### src/rtl/ddu_pkg.sv
// Shared types and defaults for the debug-unit run controller.
package ddu_pkg;

   typedef enum logic [1:0] {
      IDLE    = 2'd0,
      RUN     = 2'd1,
      STEP_HI = 2'd2
   } clk_state_t;

   localparam int DEF_DEBOUNCE_CYCLES = 10;
   localparam int DEF_ADDR_WIDTH      = 8;

   function automatic int db_cnt_width(input int cycles);
      return $clog2(cycles) + 1;
   endfunction

   localparam int DB_CNT_W = db_cnt_width(DEF_DEBOUNCE_CYCLES);

endpackage

### src/rtl/btn_debounce.sv
// Raw button conditioning: 2-flop synchronizer, debouncer and
// registered rise pulse.
module btn_debounce
   import ddu_pkg::*;
#(
   parameter int DEBOUNCE_CYCLES = DEF_DEBOUNCE_CYCLES
) (
   input  logic clk,
   input  logic rst,
   input  logic btn,
   output logic level,
   output logic rise
);

   localparam int CNT_W = db_cnt_width(DEBOUNCE_CYCLES);
   localparam logic [CNT_W-1:0] CNT_LAST =
      CNT_W'(DEBOUNCE_CYCLES - 1);

   logic             sync_a;
   logic             sync_b;
   logic             db_lvl;
   logic             db_lvl_q;
   logic             rise_q;
   logic [CNT_W-1:0] cnt;

   always_ff @(posedge clk or posedge rst) begin
      if (rst) begin
         sync_a <= 1'b0;
         sync_b <= 1'b0;
      end else begin
         sync_a <= btn;
         sync_b <= sync_a;
      end
   end

   always_ff @(posedge clk or posedge rst) begin
      if (rst) begin
         db_lvl <= 1'b0;
         cnt    <= '0;
      end else if (sync_b == db_lvl) begin
         cnt <= '0;
      end else if (cnt == CNT_LAST) begin
         db_lvl <= sync_b;
         cnt    <= '0;
      end else begin
         cnt <= cnt + 1'b1;
      end
   end

   // level is the delayed copy so it lines up with the rise pulse
   always_ff @(posedge clk or posedge rst) begin
      if (rst) begin
         db_lvl_q <= 1'b0;
         rise_q   <= 1'b0;
      end else begin
         db_lvl_q <= db_lvl;
         rise_q   <= db_lvl & ~db_lvl_q;
      end
   end

   assign level = db_lvl_q;
   assign rise  = rise_q;

endmodule

### src/rtl/ddu_run_ctrl.sv
// Debug-unit run controller: gated CPU clock (run/step) and the
// debug read address driven by the board buttons.
module ddu_run_ctrl
   import ddu_pkg::*;
#(
   parameter int DEBOUNCE_CYCLES = DEF_DEBOUNCE_CYCLES,
   parameter int ADDR_WIDTH      = DEF_ADDR_WIDTH
) (
   input  logic                  clk_500,
   input  logic                  rst,
   input  logic                  cont,
   input  logic                  step,
   input  logic                  inc,
   input  logic                  dec,
   input  logic [31:0]           pc_addr,
   output logic                  cpu_clk,
   output logic [ADDR_WIDTH-1:0] ddu_raddr,
   output logic [15:0]           led
);

   logic cont_lvl;
   logic cont_rise_unused;
   logic step_lvl_unused;
   logic inc_lvl_unused;
   logic dec_lvl_unused;
   logic step_p;
   logic inc_p;
   logic dec_p;
   logic unused_pc;

   clk_state_t state;
   clk_state_t state_n;
   logic       clk_n;

   btn_debounce #(.DEBOUNCE_CYCLES(DEBOUNCE_CYCLES)) u_cont (
      .clk   (clk_500),
      .rst   (rst),
      .btn   (cont),
      .level (cont_lvl),
      .rise  (cont_rise_unused)
   );

   btn_debounce #(.DEBOUNCE_CYCLES(DEBOUNCE_CYCLES)) u_step (
      .clk   (clk_500),
      .rst   (rst),
      .btn   (step),
      .level (step_lvl_unused),
      .rise  (step_p)
   );

   btn_debounce #(.DEBOUNCE_CYCLES(DEBOUNCE_CYCLES)) u_inc (
      .clk   (clk_500),
      .rst   (rst),
      .btn   (inc),
      .level (inc_lvl_unused),
      .rise  (inc_p)
   );

   btn_debounce #(.DEBOUNCE_CYCLES(DEBOUNCE_CYCLES)) u_dec (
      .clk   (clk_500),
      .rst   (rst),
      .btn   (dec),
      .level (dec_lvl_unused),
      .rise  (dec_p)
   );

   always_ff @(posedge clk_500 or posedge rst) begin
      if (rst) begin
         state   <= IDLE;
         cpu_clk <= 1'b0;
      end else begin
         state   <= state_n;
         cpu_clk <= clk_n;
      end
   end

   // leaving RUN forces the clock low so no partial high phase survives
   always_comb begin
      state_n = state;
      clk_n   = 1'b0;
      unique case (state)
         IDLE: begin
            if (cont_lvl) begin
               state_n = RUN;
               clk_n   = 1'b1;
            end else if (step_p) begin
               state_n = STEP_HI;
               clk_n   = 1'b1;
            end
         end
         RUN: begin
            if (!cont_lvl) begin
               state_n = IDLE;
            end else begin
               clk_n = ~cpu_clk;
            end
         end
         STEP_HI: begin
            state_n = IDLE;
         end
         default: begin
            state_n = IDLE;
         end
      endcase
   end

   always_ff @(posedge clk_500 or posedge rst) begin
      if (rst) begin
         ddu_raddr <= '0;
      end else if (inc_p && !dec_p) begin
         ddu_raddr <= ddu_raddr + ADDR_WIDTH'(1);
      end else if (dec_p && !inc_p) begin
         ddu_raddr <= ddu_raddr - ADDR_WIDTH'(1);
      end
   end

   assign led = {ddu_raddr[7:0], pc_addr[9:2]};

   assign unused_pc = ^{pc_addr[31:10], pc_addr[1:0],
                        cont_rise_unused, step_lvl_unused,
                        inc_lvl_unused, dec_lvl_unused};

endmodule

### config.mk
export PLATFORM = ihp-sg13g2
export DESIGN_NAME = ddu_run_ctrl
export DESIGN_NICKNAME = d
export VERILOG_FILES = /design/src/rtl/ddu_pkg.sv /design/src/rtl/btn_debounce.sv /design/src/rtl/ddu_run_ctrl.sv
export SDC_FILE = /design/constraint.sdc
export NUM_CORES = 1
export LEC_CHECK = 0
export BUFFER_PORTS_ARGS = -buffer_cell sg13g2_buf_1
export CAP_MARGIN = 20
export CORE_ASPECT_RATIO = 2
export CORE_MARGIN = 25
export CORE_UTILIZATION = 30
export DETAILED_ROUTE_END_ITERATION = 8
export HOLD_SLACK_MARGIN = 0.03
export PLACE_DENSITY_LB_ADDON = 0.3
export SYNTH_ARGS = -nofsm -noshare
export SYNTH_HDL_FRONTEND = slang
export SYNTH_SLANG_ARGS = --single-unit
### constraint.sdc
create_clock -name clk_500 -period 2.45 [get_ports clk_500]
set_clock_uncertainty 0.2 [all_clocks]
set_input_delay 0.735 -clock clk_500 [delete_from_list [all_inputs] [get_ports clk_500]]
set_output_delay 0.735 -clock clk_500 [all_outputs]
set_load 0.1 [all_outputs]
### ihp-sg13g2_excerpts/config.mk
# From ihp-sg13g2/config.mk (excerpt)
# A value set with ?= is a default, which the design's own settings replace.
export DONT_USE_CELLS += \
sg13g2_lgcp_1 \
sg13g2_sighold \
sg13g2_slgcp_1 \
sg13g2_dfrbp_2
export CORE_MARGIN ?= 17.5
export PLACE_DENSITY ?= 0.65
export MIN_ROUTING_LAYER    ?= Metal2
export MAX_ROUTING_LAYER    ?= Metal5
### ihp-sg13g2_excerpts/tech.lef
# From ihp-sg13g2/lef/sg13g2_tech.lef (excerpt)
LAYER Metal1
  TYPE ROUTING ;
  DIRECTION HORIZONTAL ;
  PITCH 0.42 ;
  WIDTH 0.16 ;
END Metal1
LAYER Metal2
  TYPE ROUTING ;
  DIRECTION VERTICAL ;
  PITCH 0.48 ;
  WIDTH 0.20 ;
END Metal2
LAYER Metal3
  TYPE ROUTING ;
  DIRECTION HORIZONTAL ;
  PITCH 0.42 ;
  WIDTH 0.20 ;
END Metal3
LAYER Metal4
  TYPE ROUTING ;
  DIRECTION VERTICAL ;
  PITCH 0.48 ;
  WIDTH 0.20 ;
END Metal4
LAYER Metal5
  TYPE ROUTING ;
  DIRECTION HORIZONTAL ;
  PITCH 0.42 ;
  WIDTH 0.20 ;
END Metal5
# From ihp-sg13g2/lef/sg13g2_stdcell.lef (excerpt)
SITE CoreSite
  CLASS CORE ;
  SIZE 0.48 BY 3.78 ;
END CoreSite
### ihp-sg13g2_excerpts/setRC.tcl
# From ihp-sg13g2/setRC.tcl (excerpt)
# Resistance in kohm and capacitance in pF, per um of wire. Final timing uses extracted values instead.
set_layer_rc -layer Metal2 -resistance 2.53519E-03 -capacitance 1.69121E-04
set_layer_rc -layer Metal3 -resistance 1.54329E-03 -capacitance 1.82832E-04
set_layer_rc -layer Metal4 -resistance 6.31424E-04 -capacitance 1.66454E-04
set_layer_rc -layer Metal5 -resistance 6.84051E-04 -capacitance 8.57431E-05
set_wire_rc -signal -resistance 2.07259E-03 -capacitance 1.73072E-04
set_wire_rc -clock -resistance 2.48603E-03 -capacitance 1.44812E-04
### ihp-sg13g2_excerpts/cells.lib
/* Parts of the Liberty data used for synthesis and timing (excerpt, values as in the source). It
   holds, for a selection of cell families, the type with the most instances after synthesis. Some
   cells of the worst setup path after synthesis are included. Delay tables are given for some arcs
   of that path. Further tables are examples, with their first few index points only. Other cells,
   attributes and tables are omitted. */
/* ihp-sg13g2/lib/sg13g2_stdcell_typ_1p20V_25C.lib */
library (sg13g2_stdcell_typ_1p20V_25C) {
  delay_model : table_lookup;
  capacitive_load_unit (1,pf);
  leakage_power_unit : "1pW";
  time_unit : "1ns";
  voltage_unit : "1V";
  nom_temperature : 25;
  nom_voltage : 1.2;
  operating_conditions (sg13g2_stdcell_typ_1p20V_25C) {
    process : 1;
    temperature : 25;
    voltage : 1.2;
  }
  power_lut_template (POWER_7x7ds1) {
    variable_1 : input_transition_time;
    variable_2 : total_output_net_capacitance;
  }
  lu_table_template (TIMING_DELAY_7x7ds1) {
    variable_1 : input_net_transition;
    variable_2 : total_output_net_capacitance;
  }
  power_lut_template (passive_POWER_7x1ds1) {
    variable_1 : input_transition_time;
  }
  cell (sg13g2_buf_1) {
    area : 7.2576;
    cell_leakage_power : 110.317;
    pin (X) {
      direction : "output";
      function : "A";
      max_capacitance : 0.3;
      timing () {
        related_pin : "A";
        timing_sense : positive_unate;
        timing_type : combinational;
        cell_rise (TIMING_DELAY_7x7ds1) {
          index_1 ("0.0186, 0.0966, 0.174, 0.3294, 0.6408, 1.263, 2.5074");
          index_2 ("0.001, 0.0234, 0.039, 0.0648, 0.108, 0.18, 0.3");
          values ( \
            "0.0497009, 0.115315, 0.158891, 0.230819, 0.350969, 0.551218, 0.884669", \
            "0.0829743, 0.149228, 0.192875, 0.26469, 0.385024, 0.585176, 0.91895", \
            "0.103788, 0.170779, 0.214343, 0.286279, 0.406452, 0.606907, 0.940268", \
            "0.132908, 0.202704, 0.246186, 0.317797, 0.437829, 0.63809, 0.971759", \
            "0.172056, 0.249008, 0.292117, 0.363637, 0.483223, 0.683356, 1.01661", \
            "0.224761, 0.315172, 0.358203, 0.429152, 0.5489, 0.747993, 1.08054", \
            "0.295565, 0.406667, 0.45348, 0.525325, 0.64542, 0.845755, 1.1786" \
          );
        }
      }
    }
    pin (A) {
      direction : "input";
      capacitance : 0.00226339;
    }
  }
  cell (sg13g2_dfrbpq_1) {
    area : 48.9888;
    cell_leakage_power : 510.516;
    pin (Q) {
      direction : "output";
      function : "IQ";
      max_capacitance : 0.3;
    }
    pin (CLK) {
      direction : "input";
      capacitance : 0.00276968;
      internal_power () {
        rise_power (passive_POWER_7x1ds1) {
          index_1 ("0.0186, 0.0966, 0.174");
          values ( \
            "0.0110468, 0.0106605, 0.0106869" \
          );
        }
      }
    }
    pin (D) {
      direction : "input";
      capacitance : 0.00141962;
    }
    pin (RESET_B) {
      direction : "input";
      capacitance : 0.00508666;
    }
    ff (IQ,IQN) {
      clear : "RESET_B'";
      clocked_on : "CLK";
      next_state : "D";
    }
  }
  cell (sg13g2_nor2_1) {
    area : 7.2576;
    cell_leakage_power : 82.9235;
    pin (Y) {
      direction : "output";
      function : "!(A+B)";
      max_capacitance : 0.3;
    }
    pin (A) {
      direction : "input";
      capacitance : 0.00304068;
    }
    pin (B) {
      direction : "input";
      capacitance : 0.00291906;
    }
  }
  cell (sg13g2_xnor2_1) {
    area : 14.5152;
    cell_leakage_power : 194.767;
    pin (Y) {
      direction : "output";
      function : "!(A^B)";
      max_capacitance : 0.3;
      internal_power () {
        related_pin : "B";
        rise_power (POWER_7x7ds1) {
          index_1 ("0.0186, 0.0966, 0.174");
          index_2 ("0.001, 0.0234, 0.039");
          values ( \
            "0.00795466, 0.0079216, 0.00774113", \
            "0.00761747, 0.00777512, 0.00773681", \
            "0.00762305, 0.00778906, 0.00773407" \
          );
        }
      }
    }
    pin (A) {
      direction : "input";
      capacitance : 0.00562179;
    }
    pin (B) {
      direction : "input";
      capacitance : 0.00508831;
    }
  }
}
### Word-level counts from Yosys, hierarchy flattened

Index checks and enable logic that the tools add are counted.

* output and inout port bits: 25
* register bits: 50
* word-level logic and storage cells: 83
* input port bits: 38

* equal/unequal tests: 11
* reduce and logical (&&, ||, !) cells: 11
* $add $sub $neg: 6
* bitwise logic cells: 11
* mux-type cells: 18

Operator list (number)
* $mux 5: 8
* $add 5x1->5 const B: 4
* $eq 5x4->1 const B: 4
* $mux 8: 2
* $reduce_and 2->1: 5
* $add 8x1->8 const B: 1
* $not 1->1: 8
* $sub 8x1->8 const B: 1
* $mux 2: 3
* $eq 1x1->1: 4
* $pmux 2 s2: 1
* $and 1x1->1: 3
* $mux 1: 3
* $ne 3x1->1 const B: 1
* $eq 2x1->1 const B: 1
* $logic_and 1x1->1: 2
* $logic_not 1->1: 2
* $logic_not 2->1: 1
* $ne 2x2->1 const B: 1
* $pmux 1 s2: 1
* $reduce_bool 2->1: 1

### Depth between registers and ports, before layout

* depth after elaboration: 4
* depth in mapped cells: 4
* mapped depth without buffers: 4

### Modules after synthesis

From an unflattened synthesis, not the netlist that was laid out.

* cell total of the unflattened synthesis: 189
* area, all modules: 3926.3 um^2

By module, submodules not included
* btn_debounce: area an instance 716.7 um^2, cells each 31, sequential area each 489.9 um^2, times used 4
* ddu_run_ctrl: area an instance 1059.5 um^2, cells each 65, sequential area each 538.9 um^2, times used 1

### Worst setup path before layout

OpenSTA, ideal clock, no wires.

* kind: input -> output
* from: input port pc_addr[2]
* to: output port led[0]
* buffers on the path: 1
* stages: 1
* data arrival time: 1.056 ns
* slack: 0.459 ns
* data required time: 1.515 ns
* path through: buf_1

RTL lines
* start, declared: RTL line ddu_run_ctrl.sv:15 `input logic [31:0] pc_addr,`
* end, declared: RTL line ddu_run_ctrl.sv:18 `output logic [15:0] led`

No word-level cell between the ends.

### Worst setup path after layout

* from: register ddu_raddr[3]
* to: output port ddu_raddr[3]

RTL lines
* start, declared: RTL line ddu_run_ctrl.sv:17 `output logic [ADDR_WIDTH-1:0] ddu_raddr,`
* start signal, assigned: RTL line ddu_run_ctrl.sv:111 `ddu_raddr <= ddu_raddr + ADDR_WIDTH'(1);`
* start signal, assigned: RTL line ddu_run_ctrl.sv:113 `ddu_raddr <= ddu_raddr - ADDR_WIDTH'(1);`

No word-level cell between the ends.

### The excerpt's cells in the synthesized netlist

Cells by type
* dfrbpq_1: number 50, total area 2449.4 um^2
* buf_1: number 16, total area 116.1 um^2
* nor2_1: number 16, total area 116.1 um^2
* xnor2_1: number 15, total area 217.7 um^2
* other types (21): number 77, total area 850.9 um^2
* all cells: number 174, total area 3750.3 um^2

### Slew, load and delay along the worst setup path after synthesis

OpenSTA, ideal clock, no wires.

* kind: input -> output
* arrival at the input port: 0.7350 ns

Arc by arc
* buf_1: arc A->X, edge in and out rise->rise, input slew 0.0000 ns, fanout 1, load 0.1000 pF, cell delay 0.3206 ns, arrival at the output 1.0556 ns

* data arrival time: 1.0556 ns
* data required time: 1.5150 ns
* slack: 0.4594 ns

==> Flow_metrics.wiki <==
{| class="wikitable"
! Metric !! Value
|-
| Die Width || 129 um
|-
| TritonCTS clock tree || done
|-
| Path depth of the worst reg2reg path || 5
|-
| Chip height || 208 um
|-
| I/O Buffers || 22
|-
| Power per standard cell area || 570 nW/um^2
|-
| Number of nets in the layout || 243
|-
| Top Family by Delay on Critical Path || buffers and inverters
|-
| Root buffer cell || buf_8
|-
| Dominant synthesized flop cell || dfrbpq_1
|-
| Tot GR Track Use || 2.74%
|-
| Post-synthesis xor/xnor area fraction || 11.2%
|-
| Number of max-fanout violations in the final report || 0
|-
| Kind of launch point of the worst setup path || register
|-
| Final-report max-slew violation count || 0
|-
| Diode insertion count for antenna repair || 0
|-
| Mux contribution to synthesized area || 2.42%
|-
| Synthesis-stage register bit count || 50
|-
| Max stage delay on crit path || 0.38 ns
|-
| Simple-Gate Fraction of Synth Area || 15.2%
|-
| PostCTS Resize Cnt || 0
|-
| Maximum ir drop on the vdd rail || 0.00260 V
|-
| Die Area || 26900 um^2
|-
| Remaining global-route overflow || 0
|-
| Required time of the critical path || 1.51 ns
|-
| Flop-to-flop setup slack || 1.21 ns
|-
| Crit Path Max Fanout || 8
|-
| Final critical-path share of the clock period || 71.6%
|-
| Unrepaired setup endpoints after global routing || false
|-
| CTS clock-pin slew for the worst setup and hold paths || 0.03 ns
|-
| Number of vias in the routed layout || 1186
|-
| Number of antenna violations at the first check in global routing || 0
|-
| Critical path capture point type || output pin
|-
| Pre-CTS setup slack || 0.771 ns
|-
| Worst r2r dst || ddu_raddr[7]
|-
| Number of I/O pins || 63
|-
| Dpl hpwl || 3510 um
|-
| Total area of multi-input combinational cells || 1150 um^2
|-
| P_leak || 516 nW
|-
| Vias per inst || 5.67
|-
| Class of the tightest hold or removal check || register to register
|-
| Final min period || 1.75 ns
|-
| Arrival @ worst endpoint || 0.82 ns
|-
| Detail-routed net length per standard cell || 22.9 um
|-
| Share of the synthesized area in compound gates (AO/OA/AOI/OAI) || 1.88%
|-
| Overall routed net length || 4780 um
|-
| Growth of design area from synthesis to finish || 11.7%
|-
| Cells along the critical path || buf_1
|-
| Area occupied by registers || 2450 um^2
|-
| Standard cell with the maximum stage delay on the critical path || buf_1
|-
| Endpoint of the worst hold path || u_dec.rise
|-
| Share of post-route cells with drive strength above 1 || 7.18%
|-
| Number of tap cells inserted || 0
|-
| Max Clock Freq || 570 MHz
|-
| Number of remaining DRC errors || 0
|-
| Sum Neg Setup Slack || 0 ns
|-
| GPL Wtd Cong || 0.472
|-
| Rel. slew slack || 83.1%
|-
| Setup-failing EPs final || 0
|-
| Number of design-rule violations left by the first detailed-router iteration || 50
|-
| Fillers || 774
|-
| Commonest cells in the synthesized netlist || dfrbpq_1, buf_1, nor2_1, xnor2_1, xor2_1
|-
| Tightest Pin Transition || 0.424 ns
|-
| Total CTS buffers || 9
|-
| Launching element of the worst setup path || ddu_raddr[3]
|-
| WHS Path Cells || 1
|-
| Combinational family with the most area after synthesis || simple AND/OR/NAND/NOR gates
|-
| Area leader, netlist || dfrbpq_1
|-
| Wire length of the first global-routing pass || 7820 um
|-
| Max Cap Violations || 0
|-
| Max Buffers Root-to-Sink || 2
|-
| Maximum number of pins on one net before global-route repair || 9
|-
| Insertion delay to the later sink of the worst-skew pair || 0.17 ns
|-
| Initial cell density of the core || 30.9%
|-
| Routed Antenna Nets || 0
|-
| Fraction of post-synthesis cell area in the top cell type by area || 65.3%
|-
| Synthesis warning total || 1
|-
| Gate count of the mapped netlist || 174
|-
| Worst Hold Launch || u_dec.level
|-
| Average footprint of a synthesized cell || 21.6 um^2
|-
| Via count of the first global-routing pass || 1222
|-
| Final Hold Vio Count || 0
|-
| Count of distinct cell types in the synthesized netlist || 25
|-
| Rows || 41
|-
| Most frequent cell after synthesis || dfrbpq_1
|-
| Net count of the mapped netlist || 212
|-
| Detailed-router iteration count before antenna repair || 4
|-
| Critical R2R Launch || ddu_raddr[2]
|-
| Part of the Yosys area used for sequential elements || 65.3%
|-
| Combined buffer and inverter count along the critical path || 1
|-
| Post-route worst setup slack || 0.696 ns
|-
| Clock tree sinks || 50
|-
| Area contributors post-synth || dfrbpq_1, xnor2_1, xor2_1
|-
| Outcome || complete, no violations
|-
| Placeable core area || 12100 um^2
|-
| Syn Std Cell Area || 3750 um^2
|-
| H-tree depth || 3
|-
| Crit path kind || register to output pin
|}
==> kinds of logic after synthesis <==
group,Yosys count
AOI/OAI and AO/OA,7
xor gates and xnor gates,29
buffers and inverters,22
DFF,50
muxes,5
and+or+nand+nor,61
==> timing repair <==
action / in CTS / in global routing
hold endpoints to repair: 5 / 0
setup buffers: 0 / 0
hold buffers: 5 / 0
==> power breakdown <==
group          switching [mW]  internal (mW)  total [mW]
clock network           0.197          0.277       0.475
logic                   0.460          0.112       0.572
registers              0.0826           1.26        1.34
total                   0.740           1.64        2.39
==> how the worst max path moves through the flow <==
stage	end	slack (ns)	cells past startpoint
2_1_floorplan	cpu_clk	0.43	1
3_3_place_gp	ddu_raddr[5]	0.78	4
3_5_place_dp	ddu_raddr[5]	0.77	4
4_1_cts	ddu_raddr[3]	0.67	1
5_1_grt	ddu_raddr[4]	0.62	1
6_report	ddu_raddr[3]	0.70	1
==> state kept, by name, indices dropped and copies added, names as in the netlist, 2 cells and up <==
name        flops
u_dec.cnt       5
u_inc.cnt       5
u_cont.cnt      5
u_step.cnt      5
state           2
ddu_raddr       8
==> metal layers <==
metal | share of wire (%) | vias up | routed length (um) | track usage (%)
Metal5 | 0 | - | 0 | 0
Metal4 | 1.1 | 0 | 51 | 0
Metal3 | 40 | 8 | 1900 | 3.69
Metal2 | 59 | 496 | 2830 | 7.70
Metal1 | - | 682 | - | -
==> cells in the final DEF, fill, tap and decap left out <==
| cell type | count |
|---|---|
| and2_1 | 1 |
| nor4_2 | 1 |
| inv_1 | 12 |
| nor3_1 | 9 |
| a21oi_1 | 2 |
| nand3_1 | 7 |
| and4_2 | 2 |
| o21ai_1 | 2 |
| buf_1 | 30 |
| nor2_1 | 16 |
| buf_2 | 1 |
| nor2b_1 | 4 |
| dfrbpq_1 | 50 |
| nor4_1 | 2 |
| a21o_1 | 1 |
| and3_1 | 1 |
| mux2_1 | 5 |
| nand2_1 | 7 |
| nor2_2 | 1 |
| xor2_1 | 14 |
| buf_8 | 9 |
| dlygate4sd3_1 | 5 |
| nor2b_2 | 1 |
| a22oi_1 | 2 |
| xnor2_1 | 15 |
| nand4_1 | 6 |
| nand3b_1 | 2 |
| nand2b_1 | 1 |
==> cell type report <==
cell class                 instances  share of cell area [%]
multi-input combinational        102                    27.5
clock buffer                       9                    5.07
sequential                        50                    58.5
timing repair buffer              36                    7.37
inverter                           6                   0.780
clock inverter                     6                   0.780
==> through the flow <==
| stage | util [%] | area, um^2 | instances | hold slack (ns) | total power, mW |
|---|---|---|---|---|---|
| global placement | 31.8 | 3860 | 189 | -0.0156 | 1.92 |
| finish | 34.5 | 4190 | 209 | 0.0267 | 2.39 |
| floorplan | - | 3750 | 174 | -0.0164 | 1.87 |
| detailed placement | 31.8 | 3860 | 189 | -0.0158 | 1.93 |
| CTS | 34.5 | 4190 | 209 | 0.0307 | 2.42 |
| global route | 34.5 | 4190 | 209 | 0.0380 | 2.48 |
(Power assumes the default switching activity.)
